$ cat src/rtl/hazard_ctrl.sv
// Pipeline hazard controller: load-use stalls, taken-branch flushes and a
// multi-cycle mult/div occupancy FSM, plus a saturating stall-cycle counter.
module hazard_ctrl #(
   parameter int unsigned MD_CYCLES = 32,
   parameter int unsigned PERF_W    = 32
) (
   input  logic              clk_i,
   input  logic              rst_i,
   input  logic [4:0]        id_rs_i,
   input  logic [4:0]        id_rt_i,
   input  logic              id_uses_rt_i,
   input  logic [4:0]        ex_rt_i,
   input  logic              ex_mem_read_i,
   input  logic              branch_taken_i,
   input  logic              md_start_i,
   output logic              pc_keep_o,
   output logic              if_id_keep_o,
   output logic              if_id_clear_o,
   output logic              id_ex_keep_o,
   output logic              id_ex_clear_o,
   output logic              ex_mem_clear_o,
   output logic              md_done_o,
   output logic              busy_o,
   output logic [PERF_W-1:0] stall_cycles_o
);

   localparam int unsigned CNT_W = $clog2(MD_CYCLES);

   typedef enum logic {
      IDLE = 1'b0,
      BUSY = 1'b1
   } state_t;

   state_t           state;
   logic [CNT_W-1:0] md_cnt;
   logic             load_use_c;

   assign load_use_c = ex_mem_read_i && (ex_rt_i != 5'd0) &&
                       ((ex_rt_i == id_rs_i) || (id_uses_rt_i && (ex_rt_i == id_rt_i)));

   assign busy_o = (state == BUSY);

   // Combinational pipeline controls; forced low while reset is asserted.
   always_comb begin
      pc_keep_o      = 1'b0;
      if_id_keep_o   = 1'b0;
      if_id_clear_o  = 1'b0;
      id_ex_keep_o   = 1'b0;
      id_ex_clear_o  = 1'b0;
      ex_mem_clear_o = 1'b0;
      md_done_o      = 1'b0;
      if (!rst_i) begin
         unique case (state)
            IDLE: begin
               if (md_start_i) begin
                  pc_keep_o      = 1'b1;
                  if_id_keep_o   = 1'b1;
                  id_ex_keep_o   = 1'b1;
                  ex_mem_clear_o = 1'b1;
               end else if (branch_taken_i) begin
                  if_id_clear_o  = 1'b1;
                  id_ex_clear_o  = 1'b1;
               end else if (load_use_c) begin
                  pc_keep_o      = 1'b1;
                  if_id_keep_o   = 1'b1;
                  id_ex_clear_o  = 1'b1;
               end
            end
            BUSY: begin
               if (md_cnt != '0) begin
                  pc_keep_o      = 1'b1;
                  if_id_keep_o   = 1'b1;
                  id_ex_keep_o   = 1'b1;
                  ex_mem_clear_o = 1'b1;
               end else begin
                  md_done_o      = 1'b1;
               end
            end
            default: ;
         endcase
      end
   end

   // Occupancy FSM: the start cycle plus MD_CYCLES-1 busy stalls, then release.
   always_ff @(posedge clk_i or posedge rst_i) begin
      if (rst_i) begin
         state  <= IDLE;
         md_cnt <= '0;
      end else begin
         unique case (state)
            IDLE: begin
               if (md_start_i) begin
                  state  <= BUSY;
                  md_cnt <= CNT_W'(MD_CYCLES - 1);
               end
            end
            BUSY: begin
               if (md_cnt != '0) begin
                  md_cnt <= md_cnt - CNT_W'(1);
               end else begin
                  state  <= IDLE;
               end
            end
            default: state <= IDLE;
         endcase
      end
   end

   // Saturating count of stalled PC cycles.
   always_ff @(posedge clk_i or posedge rst_i) begin
      if (rst_i) begin
         stall_cycles_o <= '0;
      end else if (pc_keep_o && (stall_cycles_o != '1)) begin
         stall_cycles_o <= stall_cycles_o + PERF_W'(1);
      end
   end

endmodule

$ cat config.mk
export PLATFORM = asap7
export DESIGN_NAME = hazard_ctrl
export DESIGN_NICKNAME = d
export VERILOG_FILES = /design/src/rtl/hazard_ctrl.sv
export SDC_FILE = /design/constraint.sdc
export NUM_CORES = 1
export LEC_CHECK = 0
export BUFFER_PORTS_ARGS = -buffer_cell BUFx4_ASAP7_75t_R
export CAP_MARGIN = 40
export CORE_UTILIZATION = 50
export CORNER = BC
export DETAILED_ROUTE_END_ITERATION = 16
export GPL_TIMING_DRIVEN = 0
export PLACE_DENSITY_LB_ADDON = 0.12
export SETUP_SLACK_MARGIN = 2.0
export SYNTH_ARGS = -nofsm -noshare
export SYNTH_HDL_FRONTEND = slang
export SYNTH_SLANG_ARGS = --single-unit
$ cat constraint.sdc
# times in ps, capacitances in fF
create_clock -name clk_i -period 440 [get_ports clk_i]
set_clock_uncertainty 10 [all_clocks]
set_input_delay 88 -clock clk_i [delete_from_list [all_inputs] [get_ports clk_i]]
set_output_delay 88 -clock clk_i [all_outputs]
set_load 0.5 [all_outputs]
$ cat asap7_excerpts/config.mk
# From asap7/config.mk (excerpt)
# The design's config.mk overrides what is set with ?=.
export DONT_USE_CELLS          = *x1p*_ASAP7* *xp*_ASAP7*
export DONT_USE_CELLS          += SDF* ICG*
export IO_PLACER_H             ?= M4
export IO_PLACER_V             ?= M5
export MIN_ROUTING_LAYER       ?= M2
export MIN_CLK_ROUTING_LAYER   ?= M4
export MAX_ROUTING_LAYER       ?= M7
$ cat asap7_excerpts/tech.lef
# From asap7/lef/asap7_tech_1x_201209.lef (excerpt)
LAYER M1
  TYPE ROUTING ;
  DIRECTION VERTICAL ;
  PITCH 0.036 ;
  WIDTH 0.018 ;
END M1
LAYER M2
  TYPE ROUTING ;
  DIRECTION HORIZONTAL ;
  WIDTH 0.018 ;
  PITCH 0.045 0.036 ;
END M2
LAYER M3
  TYPE ROUTING ;
  DIRECTION VERTICAL ;
  PITCH 0.036 ;
  WIDTH 0.018 ;
END M3
LAYER M4
  TYPE ROUTING ;
  DIRECTION HORIZONTAL ;
  PITCH 0.048 ;
  WIDTH 0.024 ;
END M4
LAYER M5
  TYPE ROUTING ;
  DIRECTION VERTICAL ;
  PITCH 0.048 ;
  WIDTH 0.024 ;
END M5
LAYER M6
  TYPE ROUTING ;
  DIRECTION HORIZONTAL ;
  PITCH 0.064 ;
  WIDTH 0.032 ;
END M6
LAYER M7
  TYPE ROUTING ;
  DIRECTION VERTICAL ;
  PITCH 0.064 ;
  WIDTH 0.032 ;
  TYPE ROUTING ;
  DIRECTION VERTICAL ;
END M7
# From asap7/lef/asap7sc7p5t_28_R_1x_220121a.lef (excerpt)
SITE asap7sc7p5t
  CLASS CORE ;
  SIZE 0.054 BY 0.270 ;
END asap7sc7p5t
$ cat asap7_excerpts/setRC.tcl
# From asap7/setRC.tcl (excerpt)
# kohm/um and fF/um, for estimates until the routed wires are extracted.
set_layer_rc -layer M2 -resistance 4.62311E-02 -capacitance 1.84542E-01
set_layer_rc -layer M3 -resistance 3.63251E-02 -capacitance 1.53955E-01
set_layer_rc -layer M4 -resistance 2.03083E-02 -capacitance 1.89434E-01
set_layer_rc -layer M5 -resistance 1.93005E-02 -capacitance 1.71593E-01
set_layer_rc -layer M6 -resistance 1.18619E-02 -capacitance 1.76146E-01
set_layer_rc -layer M7 -resistance 1.25311E-02 -capacitance 1.47030E-01
set_wire_rc -signal -resistance 3.23151E-02 -capacitance 1.73323E-01
set_wire_rc -clock -resistance 5.13971E-02 -capacitance 1.44549E-01
$ cat asap7_excerpts/cells.lib
/* An excerpt, not the whole library; the values are those that the flow read. Cells: for some kinds
   of gate, the type with the most instances after synthesis (run 1). Some cells of the worst setup
   path after layout (run 1) are included. Delay tables are given for some arcs of that path, cut to
   the rows and columns near its slews and loads. All files have the units and conditions of the
   first. Everything else is left out. */
/* asap7/lib/NLDM/asap7sc7p5t_AO_RVT_FF_nldm_211120.lib.gz */
library (asap7sc7p5t_AO_RVT_FF_nldm_211120) {
  delay_model : table_lookup;
  capacitive_load_unit (1,ff);
  leakage_power_unit : "1pW";
  time_unit : "1ps";
  voltage_unit : "1V";
  nom_temperature : 0;
  nom_voltage : 0.77;
  operating_conditions (PVT_0P77V_0C) {
    process : 1;
    temperature : 0;
    voltage : 0.77;
  }
  lu_table_template (delay_template_7x7_x1) {
    variable_1 : input_net_transition;
    variable_2 : total_output_net_capacitance;
  }
  cell (AOI21x1_ASAP7_75t_R) {
    area : 0.11664;
    pin (Y) {
      direction : output;
      function : "(!A1 * !B) + (!A2 * !B)";
      max_capacitance : 23.04;
      timing () {
        related_pin : "A2";
        timing_sense : negative_unate;
        timing_type : combinational;
        cell_fall (delay_template_7x7_x1) {
          index_1 ("10, 20");
          index_2 ("2.88, 5.76");
          values ( \
            "11.4528, 17.2284", \
            "13.3079, 19.2672" \
          );
        }
      }
    }
    pin (A1) {
      direction : input;
      capacitance : 1.23979;
      rise_capacitance : 1.22328;
      fall_capacitance : 1.23979;
    }
    pin (A2) {
      direction : input;
      capacitance : 1.08977;
      rise_capacitance : 1.08884;
      fall_capacitance : 1.08977;
    }
    pin (B) {
      direction : input;
      capacitance : 1.24162;
      rise_capacitance : 1.24162;
      fall_capacitance : 1.23913;
    }
  }
}
/* asap7/lib/NLDM/asap7sc7p5t_INVBUF_RVT_FF_nldm_220122.lib.gz */
library (asap7sc7p5t_INVBUF_RVT_FF_nldm_211120) {
  lu_table_template (delay_template_7x7_x1) {
    variable_1 : input_net_transition;
    variable_2 : total_output_net_capacitance;
  }
  cell (BUFx10_ASAP7_75t_R) {
    area : 0.20412;
    pin (Y) {
      direction : output;
      function : "A";
      max_capacitance : 368.64;
      timing () {
        related_pin : "A";
        timing_sense : positive_unate;
        timing_type : combinational;
        cell_rise (delay_template_7x7_x1) {
          index_1 ("80, 160");
          index_2 ("11.52, 23.04, 46.08");
          values ( \
            "32.7346, 36.6755, 43.607", \
            "40.5225, 44.6961, 51.7722" \
          );
        }
      }
    }
    pin (A) {
      direction : input;
      capacitance : 1.3354;
      rise_capacitance : 1.33381;
      fall_capacitance : 1.3354;
    }
  }
  cell (BUFx4_ASAP7_75t_R) {
    area : 0.10206;
    pin (Y) {
      direction : output;
      function : "A";
      max_capacitance : 184.32;
      timing () {
        related_pin : "A";
        timing_sense : positive_unate;
        timing_type : combinational;
        cell_fall (delay_template_7x7_x1) {
          index_1 ("5, 10, 20");
          index_2 ("2.88, 5.76");
          values ( \
            "18.9473, 21.5124", \
            "20.4529, 23.065", \
            "23.9217, 26.5185" \
          );
        }
      }
    }
    pin (A) {
      direction : input;
      capacitance : 0.581966;
      rise_capacitance : 0.581966;
      fall_capacitance : 0.581489;
    }
  }
  cell (INVx1_ASAP7_75t_R) {
    area : 0.04374;
    leakage_power () {
      value : 32.6162;
    }
    pin (Y) {
      direction : output;
      function : "!A";
      max_capacitance : 46.08;
      timing () {
        related_pin : "A";
        timing_sense : negative_unate;
        timing_type : combinational;
        cell_rise (delay_template_7x7_x1) {
          index_1 ("5, 10, 20, 40");
          index_2 ("0.72, 1.44, 2.88, 5.76, 11.52, 23.04, 46.08");
          values ( \
            "5.14806, 7.10554, 10.9386, 18.4988, 33.611, 63.8098, 124.057", \
            "6.61307, 8.77241, 12.5882, 20.1878, 35.2695, 65.3812, 125.717", \
            "8.68634, 11.5546, 16.0743, 23.6779, 38.7117, 68.7532, 129.057", \
            "11.5826, 15.3862, 21.4407, 30.6086, 45.8807, 76.0423, 136.01" \
          );
        }
      }
    }
    pin (A) {
      direction : input;
      capacitance : 0.683716;
      rise_capacitance : 0.683678;
      fall_capacitance : 0.683716;
    }
  }
}
/* asap7/lib/NLDM/asap7sc7p5t_SIMPLE_RVT_FF_nldm_211120.lib.gz */
library (asap7sc7p5t_SIMPLE_RVT_FF_nldm_250407) {
  lu_table_template (delay_template_7x7) {
    variable_1 : input_net_transition;
    variable_2 : total_output_net_capacitance;
  }
  cell (AND4x1_ASAP7_75t_R) {
    area : 0.10206;
    pin (Y) {
      direction : output;
      function : "(A * B * C * D)";
      max_capacitance : 46.08;
      timing () {
        related_pin : "A";
        timing_sense : positive_unate;
        timing_type : combinational;
        cell_rise (delay_template_7x7) {
          index_1 ("10, 20, 40");
          index_2 ("0.72, 1.44");
          values ( \
            "20.1919, 23.0759", \
            "22.7831, 25.654", \
            "26.5672, 29.4923" \
          );
        }
      }
    }
    pin (A) {
      direction : input;
      capacitance : 0.65759;
      rise_capacitance : 0.656388;
      fall_capacitance : 0.65759;
    }
    pin (B) {
      direction : input;
      capacitance : 0.613859;
      rise_capacitance : 0.613859;
      fall_capacitance : 0.603316;
    }
    pin (C) {
      direction : input;
      capacitance : 0.612111;
      rise_capacitance : 0.612111;
      fall_capacitance : 0.600632;
    }
    pin (D) {
      direction : input;
      capacitance : 0.630056;
      rise_capacitance : 0.630056;
      fall_capacitance : 0.617848;
    }
  }
  cell (XNOR2x2_ASAP7_75t_R) {
    area : 0.16038;
    cell_leakage_power : 154.365;
    leakage_power () {
      value : 154.365;
    }
    pin (Y) {
      direction : output;
      function : "(A * B) + (!A * !B)";
      max_capacitance : 92.16;
    }
    pin (A) {
      direction : input;
      capacitance : 1.08224;
      rise_capacitance : 1.07583;
      fall_capacitance : 1.08224;
    }
    pin (B) {
      direction : input;
      capacitance : 1.01434;
      rise_capacitance : 1.01434;
      fall_capacitance : 0.918217;
    }
  }
}
/* asap7/lib/NLDM/asap7sc7p5t_SEQ_RVT_FF_nldm_220123.lib */
library (asap7sc7p5t_SEQ_RVT_FF_nldm_220123) {
  cell (DFFASRHQNx1_ASAP7_75t_R) {
    area : 0.37908;
    leakage_power () {
      value : 190.671;
    }
    pin (QN) {
      direction : output;
      function : "IQN";
      max_capacitance : 46.08;
    }
    pin (CLK) {
      direction : input;
      capacitance : 0.503152;
      rise_capacitance : 0.503152;
      fall_capacitance : 0.502958;
    }
    pin (D) {
      direction : input;
      capacitance : 0.623429;
      rise_capacitance : 0.623429;
      fall_capacitance : 0.620511;
    }
    pin (RESETN) {
      direction : input;
      capacitance : 0.802909;
      rise_capacitance : 0.802909;
      fall_capacitance : 0.800303;
    }
    pin (SETN) {
      direction : input;
      capacitance : 1.16446;
      rise_capacitance : 1.16211;
      fall_capacitance : 1.16446;
    }
    ff (IQN,IQNN) {
      clear : "!SETN";
      clocked_on : "CLK";
      next_state : "!D";
      preset : "!RESETN";
    }
  }
}
### Yosys cells after proc, flatten, opt, wreduce, memory -nomap -nowiden

Index checks and enable logic that the tools add are counted.

* equality and inequality tests: 5
* bitwise operators: 1
* add/subtract/negate cells: 2
* mux-type cells: 23
* reduce and logical (&&, ||, !) cells: 8

Operators by type and width (count)
* $add A32 B1 Y32 const B: 1
* $ne A32 B32 Y1 const B: 1
* $mux W1: 18
* $eq A5 B5 Y1: 2
* $mux W5: 2
* $pmux W5 S2: 1
* $reduce_bool A5 Y1: 2
* $sub A5 B1 Y5 const B: 1
* $logic_and A1 B1 Y1: 4
* $pmux W1 S2: 2
* $ne A2 B1 Y1 const B: 1
* $ne A2 B2 Y1 const B: 1
* $reduce_and A2 Y1: 1
* $logic_or A1 B1 Y1: 1
* $not A1 Y1: 1

* word-level logic and storage cells: 42
* output and inout port bits: 40
* flip-flop bits (word level): 38
* input port bits: 21

### Logic depth before layout (Yosys ltp)

Gate-level depths: netlist (run 1).

* word-level depth: 10
* gate-level depth with buffers: 8
* gate-level depth less buffers: 6

### Least setup slack after synthesis (run 1)

OpenSTA, ideal clock, no wires.

* kind: input port to output port
* from: in rst_i
* to: out pc_keep_o
* arrival: 277.4 ps
* stages on the path: 6
* data required time: 342.0 ps
* setup slack: 64.6 ps
* path buffers: 2
* cell sequence: INVx1 AND4x1 AOI21x1 BUFx3 INVx1 BUFx2

* longest elaborated chain between the ends: 1

RTL lines
* start: declaration: RTL line 8 `input logic rst_i,`
* $mux W1
* end: declaration: RTL line 16 `output logic pc_keep_o,`

No other way between the ends.

### Final worst setup path (run 1)

* from: in rst_i
* to: out pc_keep_o

* longest elaborated chain between the ends: 1

RTL lines
* $mux W1: RTL line 52 `if (!rst_i) begin`

No other way between the ends.

### The excerpt's cells in the synthesized netlist (run 1)

Cells by type
* INVx1: count 41, total area 1.793 um^2
* DFFASRHQNx1: count 38, total area 14.405 um^2
* XNOR2x2: count 29, total area 4.651 um^2
* AOI21x1: count 2, total area 0.233 um^2
* AND4x1: count 2, total area 0.204 um^2
* types not in the excerpt (24): count 111, total area 11.824 um^2
* total: count 223, total area 33.111 um^2

### Worst setup path after layout (run 1), arc by arc

Extracted parasitics: loads include the wires, and delays are computed at the effective capacitance, not at the whole load.

* kind: input port to output port
* arrival at the input port: 88.0 ps

Arcs
* BUFx4: arc A to Y, edge in and out fall to fall, wire delay to the input 0.1 ps, slew at the input 0.2 ps, output load 1.89 fF, arc delay 16.6 ps, output arrival 104.6 ps
* INVx1: arc A to Y, edge in and out fall to rise, wire delay to the input 0.1 ps, slew at the input 8.0 ps, output load 12.61 fF, arc delay 36.1 ps, output arrival 140.9 ps
* BUFx10: arc A to Y, edge in and out rise to rise, wire delay to the input 0.3 ps, slew at the input 81.2 ps, output load 14.61 fF, arc delay 32.1 ps, output arrival 173.2 ps
* AND4x1: arc A to Y, edge in and out rise to rise, wire delay to the input 2.1 ps, slew at the input 19.1 ps, output load 1.16 fF, arc delay 24.3 ps, output arrival 199.6 ps
* AOI21x1: arc A2 to Y, edge in and out rise to fall, wire delay to the input 0.1 ps, slew at the input 13.0 ps, output load 3.62 fF, arc delay 13.3 ps, output arrival 213.0 ps
* BUFx3: arc A to Y, edge in and out fall to fall, wire delay to the input 0.4 ps, slew at the input 22.4 ps, output load 10.30 fF, arc delay 24.8 ps, output arrival 238.2 ps
* INVx1: arc A to Y, edge in and out fall to rise, wire delay to the input 1.8 ps, slew at the input 22.6 ps, output load 1.25 fF, arc delay 11.2 ps, output arrival 251.3 ps
* BUFx2: arc A to Y, edge in and out rise to rise, wire delay to the input 0.0 ps, slew at the input 13.4 ps, output load 0.67 fF, arc delay 14.1 ps, output arrival 265.4 ps
* BUFx4: arc A to Y, edge in and out rise to rise, wire delay to the input 0.1 ps, slew at the input 5.5 ps, output load 0.63 fF, arc delay 16.0 ps, output arrival 281.4 ps

* arrival: 281.5 ps
* data required time: 342.0 ps
* setup slack: 60.5 ps

==> impl_metrics.yaml, run 1 <==
detailed_routing:
  ant_nets: 0
  wirelength_m2_um: 216
  drt_pass1_iterations: 2
  route.detailed.drc: 0
  wl_m4_um: 53
  vias_per_cell: 6.04
  wl_per_cell_um: 1.57
  drt_iter0_drc: 37
  wl_m3_um: 308
  vias: 2342
  wl_um: 611
  top_layer: "M5"
clock_network:
  cts-htree-levels: 2
  cts.sinks: 38
  cts_tree: "built"
  path_clk_slew_ps: 30
  root_buffer: "BUFx2"
  postCtsSetupBuffers: 0
  post_cts_resized: 0
  cts_buffers: 5
  clk_latency_ps: 40
  cts_hold_buf: 0
  clockBufferDepth: 2
worst_setup_path:
  cpPeakStageDelay_ps: 36
  end_kind: "output port"
  cpLargestDelayFamily: "buffers and inverters"
  crit_slowest_cell: "INVx1"
  cp_num_buf_inv: 7
  crit_path_max_fanout: 15
  r2r_setup_slack_ps: 129
  ff2ff_path_depth: 8
  crit_chain: "BUFx4, INVx1, BUFx10, AND4x1, AOI21x1, BUFx3, INVx1, BUFx2, BUFx4"
  path_depth: 9
  worstPathRequired_ps: 342
  start_kind: "input port"
  worstSetupPathType: "input port to output port"
  crit_arrival_ps: 281
synthesis:
  ys_types: 29
  ys_seq_area_share_pct: 43.5
  synth_ff_type: "DFFASRHQNx1"
  synth_most_common_cell: "INVx1"
  synthArstFlopShare_pct: 100
  synth.yosys.warnings: 1
  synth_top_cell_by_area: "DFFASRHQNx1"
  netlist_area_sq_um: 33.1
  synth.ff_latch_count: 38
  synth_top_area_share_pct: 43.5
  synthTopCellsByCount: "41 x INVx1, 38 x DFFASRHQNx1, 29 x XNOR2x2, 16 x OR3x1, 13 x OR4x1"
  synth.top_cells.by_area: "DFFASRHQNx1 44%, XNOR2x2 14%, INVx1 5.4%"
  syn_inst: 223
  syn_area_per_cell_sq_um: 0.148
finish:
  stdcell_area_sq_um: 43.6
  drive_above_1_share_pct: 40.9
  num-nets-final: 350
  antenna_cells: 0
  area_growth_pct: 31.6
  utilization_pct: 68.7
  num-fill-cells: 370
floorplanning:
  pin_count: 61
  fp.dieW_um: 10.1
  core_sq_um: 63.4
  num_rows: 29
  start_util_pct: 52.2
  dieArea_sq_um: 103
  die_y_um: 10.1
timing:
  totalNegativeSetupSlack_ps: 0
  worst_pin_slew_ps: 81.7
  fmaxAchievable_mhz: 2640
  final-hold-violation-count: 0
  max-slew-margin-rel_pct: 74.5
  rsz0062_at_grt: "no"
  period_minus_slack_ps: 379
  setup_violations: 0
  slew_violations: 0
  fin_crit_sh_pct: 86.2
placed_design:
  place_area_sq_um: 43.0
  io_buffer_count: 60
  gp_congestion: 0.525
  dp_hpwl_um: 486
global_route:
  grt_pass1_vias: 2333
  grt-ovfl-total: 0
  grt_max_degree: 16
  grt_pass1_wl_um: 1030
  grt_util_all_layers_pct: 7.90
power:
  ir_drop_v: 0.00284
  pwr-share-seq_pct: 40.9
  p_switching_uw: 154
  power_frac_clock_pct: 15.8
  leakagePower_nw: 25.0
  switching_share_pct: 35.8
  total_power_uw: 430
  p_int_uw: 276
  p_per_area_mw_per_mm2: 9860
  pwr-share-comb_pct: 43.3
worst_hold_path:
  hold_class: "flop to flop"
  holdPathStages: 1
run_status:
  status: "finished, final reports clean"
flow_run:
  cap_violations: 0
[layer usage]
layer  vias up  global-route usage (%)
M7           -                       0
M6           0                       0
M5           0                    3.30
M4          49                    3.00
M3         141                    16.2
M2        1256                    16.1
M1         896                       -
[cell usage in the layout (no fill, tap or decap), types with 2 or more instances in the layout]
master,count
OR4x1,13
OR4x2,7
OR3x1,16
AOI21x1,2
TIEHIx1,38
AND5x1,2
OA21x2,2
OAI21x1,4
OR5x1,6
AND3x1,3
BUFx3,4
AO21x1,5
XNOR2x1,10
BUFx4,60
AND2x2,5
INVx4,2
OR2x2,2
OR3x4,6
NAND2x1,4
AO32x1,2
NOR2x1,8
AND4x1,2
BUFx10,2
OR3x2,3
BUFx2,9
DFFASRHQNx1,38
INVx1,41
XNOR2x2,29
[through the flow]
step / hold WS [ps] / instances / worst slack (ps)
6_report: 30.3 / 388 / 60.5
3_3_place_gp: 28.8 / 378 / -0.900
4_1_cts: 30.2 / 388 / 59.5
3_5_place_dp: 29.5 / 380 / 59.6
2_1_floorplan: 27.5 / 260 / 64.6
5_1_grt: 32.3 / 388 / 50.5
[flip-flops by register name, indices dropped and copies added (netlist names)]
signal	cells
busy_o	1
md_cnt	5
stall_cycles_o	32
[final timing paths]
check | start | to
hold / removal | stall_cycles_o[31] | stall_cycles_o[31]
min in group asynchronous | rst_i | busy_o
max in group asynchronous | rst_i | stall_cycles_o[18]
setup reg to reg | stall_cycles_o[13] | stall_cycles_o[19]
hold reg to reg | stall_cycles_o[31] | stall_cycles_o[31]
setup / recovery | rst_i | pc_keep_o
[cell type report]
cell class	instances	area, sq um	share of cell area (%)
buffer	9	0.787	1.81
inverter	41	1.79	4.12
tie	38	1.66	3.82
sequential	38	14.4	33.1
tap	58	1.69	3.88
clock buffer	5	0.365	0.837
clock inverter	3	0.248	0.569
timing repair buffer	62	6.53	15.0
multi-input combinational	134	16.1	36.9
[power by group through the flow]
stage	combinational (mW)	sequential (mW)	clock [mW]
global placement	0.184	0.179	0
detailed placement	0.187	0.179	0
CTS	0.188	0.176	0.0689
global route	0.195	0.178	0.0723
finish	0.186	0.176	0.0678
floorplan	0.129	0.176	0
[logic make-up (layout without fill, tap and decap cells)]
kind of cell           after synthesis  in the layout  share of synthesized area, %
flip-flops                          38             38                          43.5
buffers and inverters               50            120                          7.79
other                                1             38                         0.132
XOR/XNOR                            39             39                          19.3
AND/OR/NAND/NOR                     78             78                          23.7
AO/OA/AOI/OAI                       17             17                          5.55
Note: power is estimated with default switching activity, not from simulation.
==> run 2, diff against run 1 <==
CORE_ASPECT_RATIO = 1.1   (was unset)
CTS_CLUSTER_DIAMETER = 5   (was unset)
==> impl_metrics.yaml, run 2 (synthesis gave the netlist of run 1 again) <==
power:
  leakagePower_nw: 25.4
  p_per_area_mw_per_mm2: 10200
  ir_drop_v: 0.00207
clock_network:
  postCtsSetupBuffers: 0
  cts.sinks: 38
  root_buffer: "BUFx2"
  cts_hold_buf: 0
  cts-htree-levels: 2
  cts_tree: "built"
  post_cts_resized: 0
  clockBufferDepth: 2
  cts_buffers: 5
  path_clk_slew_ps: 26
  clk_latency_ps: 39
worst_setup_path:
  worstSetupPathType: "flop to output port"
  cpPeakStageDelay_ps: 57
  start_kind: "flop"
  worstPathRequired_ps: 342
  crit_slowest_cell: "DFFASRHQNx1"
  crit_chain: "AND5x1, OA21x2, NOR2x1, AOI21x1, BUFx3, INVx1, BUFx2, BUFx4"
  r2r_end: "stall_cycles_o[19]"
  ff2ff_path_depth: 8
  end_kind: "output port"
  crit_arrival_ps: 265
  r2r_start: "stall_cycles_o[13]"
  crit_path_max_fanout: 10
  r2r_setup_slack_ps: 132
timing:
  holdWs_ps: 29.4
  fin_crit_sh_pct: 82.5
  totalNegativeSetupSlack_ps: 0
  max-slew-margin-rel_pct: 83.9
  slew_violations: 0
  setup_violations: 0
  rsz0062_at_grt: "no"
  final-hold-violation-count: 0
  period_minus_slack_ps: 363
  fmaxAchievable_mhz: 2750
  worst_pin_slew_ps: 51.4
global_route:
  grt_pass1_wl_um: 1030
  grt-ovfl-total: 0
  grt_max_degree: 22
  grt_util_all_layers_pct: 7.66
  grt_pass1_vias: 2303
detailed_routing:
  drt_pass1_iterations: 3
  vias_per_cell: 5.90
  route.detailed.drc: 0
  wirelength_m2_um: 218
  vias: 2308
  wl_um: 600
  wl_m3_um: 295
  wl_m4_um: 65
  ant_nets: 0
  wl_per_cell_um: 1.53
  drt_iter0_drc: 46
finish:
  num-nets-final: 350
  num-fill-cells: 344
  seq_area_sq_um: 14.4
  drive_above_1_share_pct: 40.7
  final_cell_mix: "60 x BUFx4, 41 x INVx1, 38 x DFFASRHQNx1, 38 x TIEHIx1, 29 x XNOR2x2"
  multi_input_area_sq_um: 16.1
  largest_reg_flops: 32
  layout_commonest_cell: "BUFx4"
  regMostFlops: "stall_cycles_o"
  area_growth_pct: 32.8
  antenna_cells: 0
placed_design:
  dp_hpwl_um: 481
  io_buffer_count: 60
  gp_congestion: 0.537
worst_hold_path:
  worstHoldEndpoint: "stall_cycles_o[31]"
  hold_class: "flop to flop"
  holdPathStages: 1
  hp-start: "stall_cycles_o[31]"
run_status:
  status: "finished, final reports clean"
floorplanning:
  dieArea_sq_um: 103
  core_sq_um: 64.6
  pin_count: 61
  fp.dieW_um: 9.76
  die_y_um: 10.5
  num_rows: 31
  start_util_pct: 51.2
flow_run:
  cap_violations: 0
[run 2: cell types whose count changed in the layout (fill, tap and decap cells not counted), sizes merged]
cell  previous run  this run
INV             44        41
BUF             76        78
[run 2: stage by stage]
step | worst slack, ps | cells | power [mW] | utilization [%] | area (sq um)
2_1_floorplan | 64.6 | 260 | 0.304 | - | 34.7
3_3_place_gp | -1.53 | 382 | 0.363 | 66.0 | 42.7
3_5_place_dp | 84.2 | 384 | 0.366 | 66.8 | 43.2
4_1_cts | 76.6 | 391 | 0.452 | 68.1 | 44.0
5_1_grt | 63.8 | 391 | 0.465 | 68.1 | 44.0
6_report | 77.0 | 391 | 0.450 | 68.1 | 44.0
[run 2: report_power, final]
group	switching, mW	leakage (nW)	total (mW)	internal, mW
Combinational	0.0767	20.2	0.186	0.109
Sequential	0.0288	4.53	0.176	0.147
Clock	0.0421	0.674	0.0881	0.0460
[run 2: worst max-delay path, delay by kind of cell, from the launching register on]
family	cells	cell delay, ps
AND/OR/NAND/NOR	2	55
flip-flops	1	57
buffers and inverters	4	67
AO/OA/AOI/OAI	2	44
[run 2: cell type report]
type                       instances  area share [%]
tap                               62            4.11
clock buffer                       7            1.89
multi-input combinational        134            36.6
timing repair buffer              62            15.0
buffer                             9            1.79
tie                               38            3.78
sequential                        38            32.7
inverter                          41            4.08
[run 2: worst max-delay path by stage]
stage	from	endpoint	slack (ps)
after floorplan	rst_i	pc_keep_o	65
after global placement	rst_i	pc_keep_o	-2
after detailed placement	rst_i	pc_keep_o	84
after CTS	md_cnt[1]	pc_keep_o	77
after global routing	md_cnt[1]	pc_keep_o	64
final	md_cnt[1]	pc_keep_o	77
[run 2: per-layer routing]
metal | up-vias | part of all wire (%) | global-route usage (%)
M1 | 895 | - | -
M2 | 1242 | 36 | 15.6
M3 | 142 | 49 | 15.6
M4 | 29 | 11 | 3.63
M5 | 0 | 3.5 | 2.65
M6 | 0 | 0 | 0
M7 | - | 0 | 0
==> run 3, diff against run 2 <==
clock period = 360 ps   (was 440 ps; I/O delays follow)
==> impl_metrics.yaml, run 3 (synthesis gave the netlist of run 1 again) <==
run_status:
  status: "finished, final reports clean"
flow_run:
  cap_violations: 0
global_route:
  grt_pass1_vias: 2303
  grt_max_degree: 22
  grt_util_all_layers_pct: 7.66
  grt_pass1_wl_um: 1030
  grt-ovfl-total: 0
clock_network:
  cts_hold_buf: 0
  cts_tree: "built"
  clk_latency_ps: 39
  cts.sinks: 38
  root_buffer: "BUFx2"
  cts-htree-levels: 2
  path_clk_slew_ps: 25
  cts_buffers: 5
  clockBufferDepth: 2
floorplanning:
  die_y_um: 10.5
  num_rows: 31
  start_util_pct: 51.2
  fp.dieW_um: 9.76
  dieArea_sq_um: 103
  core_sq_um: 64.6
  pin_count: 61
power:
  pwr-share-seq_pct: 38.5
  switching_share_pct: 32.6
  p_int_uw: 374
  p_switching_uw: 181
  leakagePower_nw: 25.5
  pwr-share-comb_pct: 42.2
  p_per_area_mw_per_mm2: 12600
  ir_drop_v: 0.00253
  power_frac_clock_pct: 19.3
detailed_routing:
  vias_per_cell: 5.92
  drt_iter0_drc: 47
  drt_pass1_iterations: 3
  vias: 2325
  wl_m3_um: 298
  ant_nets: 0
  route.detailed.drc: 0
  wirelength_m2_um: 221
  wl_um: 606
  wl_per_cell_um: 1.54
  wl_m4_um: 65
timing:
  fmaxAchievable_mhz: 2890
  period_minus_slack_ps: 346
  rsz0062_at_grt: "no"
  worst_pin_slew_ps: 52.6
  final-hold-violation-count: 0
  fin_crit_sh_pct: 96.0
  setup_violations: 0
  slew_violations: 0
  max-slew-margin-rel_pct: 83.6
placed_design:
  io_buffer_count: 60
  dp.cells: 384
  gp_congestion: 0.537
  dp_hpwl_um: 481
worst_hold_path:
  hold_class: "flop to flop"
  holdPathStages: 1
finish:
  num-fill-cells: 343
  antenna_cells: 0
  largest_reg_flops: 32
  final_cell_mix: "60 x BUFx4, 41 x INVx1, 38 x DFFASRHQNx1, 38 x TIEHIx1, 29 x XNOR2x2"
  regMostFlops: "stall_cycles_o"
  final_cell_count_no_fill: 393
  area_growth_pct: 33.4
  multi_input_area_sq_um: 16.1
  utilization_pct: 68.3
  num-nets-final: 352
  seq_area_sq_um: 14.4
  drive_above_1_share_pct: 41.1
  layout_commonest_cell: "BUFx4"
worst_setup_path:
  crit_chain: "AND5x1, OA21x2, NOR2x1, AOI21x1, BUFx3, INVx1, BUFx2, BUFx4"
  start_kind: "flop"
  path_depth: 8
  cpPeakStageDelay_ps: 56
  crit_path_max_fanout: 10
  worstPathRequired_ps: 278
  ff2ff_path_depth: 8
  cpLargestDelayFamily: "buffers and inverters"
  worstSetupPathType: "flop to output port"
  crit_slowest_cell: "DFFASRHQNx1"
  crit_arrival_ps: 264
  end_kind: "output port"
  cp_num_buf_inv: 4
==> run 3: cell types whose count changed in the layout (fill, tap and decap cells not counted) <==
cell and delta:
BUFx3 +2
==> run 3: power by group through the flow <==
stage / clock network (mW) / registers (mW) / logic [mW]
6_report: 0.107 / 0.214 / 0.234
3_5_place_dp: 0 / 0.219 / 0.228
2_1_floorplan: 0 / 0.215 / 0.157
3_3_place_gp: 0 / 0.220 / 0.224
5_1_grt: 0.112 / 0.216 / 0.246
4_1_cts: 0.109 / 0.215 / 0.229
==> run 3: area by class of cell <==
type                            instances  share of cell area [%]
Tie cell                               38                    3.76
Buffer                                  9                    1.78
Clock buffer                            7                    1.88
Timing Repair Buffer                   64                    15.4
Sequential cell                        38                    32.6
Inverter                               41                    4.06
Tap cell                               62                    4.09
Multi-Input combinational cell        134                    36.4
==> run 3: metal layers <==
layer	GRT usage, %	share of wire [%]	vias to the layer above
M6	0	0	0
M5	2.65	3.5	0
M7	0	0	-
M3	15.6	49	141
M2	15.6	36	1258
M1	-	-	898
M4	3.63	11	28
==> run 3: metrics by stage <==
stage | hold WS, ps | power [mW] | instance area, sq um | setup slack (ps) | TNS, ps
2_1_floorplan | 27.5 | 0.372 | 34.7 | 16.6 | 0
3_3_place_gp | 28.7 | 0.443 | 42.7 | -49.5 | -139
3_5_place_dp | 28.9 | 0.447 | 43.2 | 36.2 | 0
4_1_cts | 29.7 | 0.553 | 44.0 | 12.6 | 0
5_1_grt | 28.7 | 0.575 | 44.2 | 2.17 | 0
6_report | 29.5 | 0.555 | 44.2 | 14.4 | 0
==> run 3: repair_timing <==
item                       in CTS  in global routing
resized for setup               0                  0
setup buffers                   0                  2
setup endpoints to repair       0                  1
==> run 3: path summary, 6_finish.rpt <==
path / startpoint / endpoint / slack (ps)
worst min-delay path: stall_cycles_o[31] / stall_cycles_o[31] / 30
worst min register to register: stall_cycles_o[31] / stall_cycles_o[31] / 30
worst max-delay path: md_cnt[0] / pc_keep_o / 14
worst max register to register: stall_cycles_o[13] / stall_cycles_o[19] / 51
min in group asynchronous: rst_i / md_cnt[1] / 31
max in group asynchronous: rst_i / stall_cycles_o[4] / 243
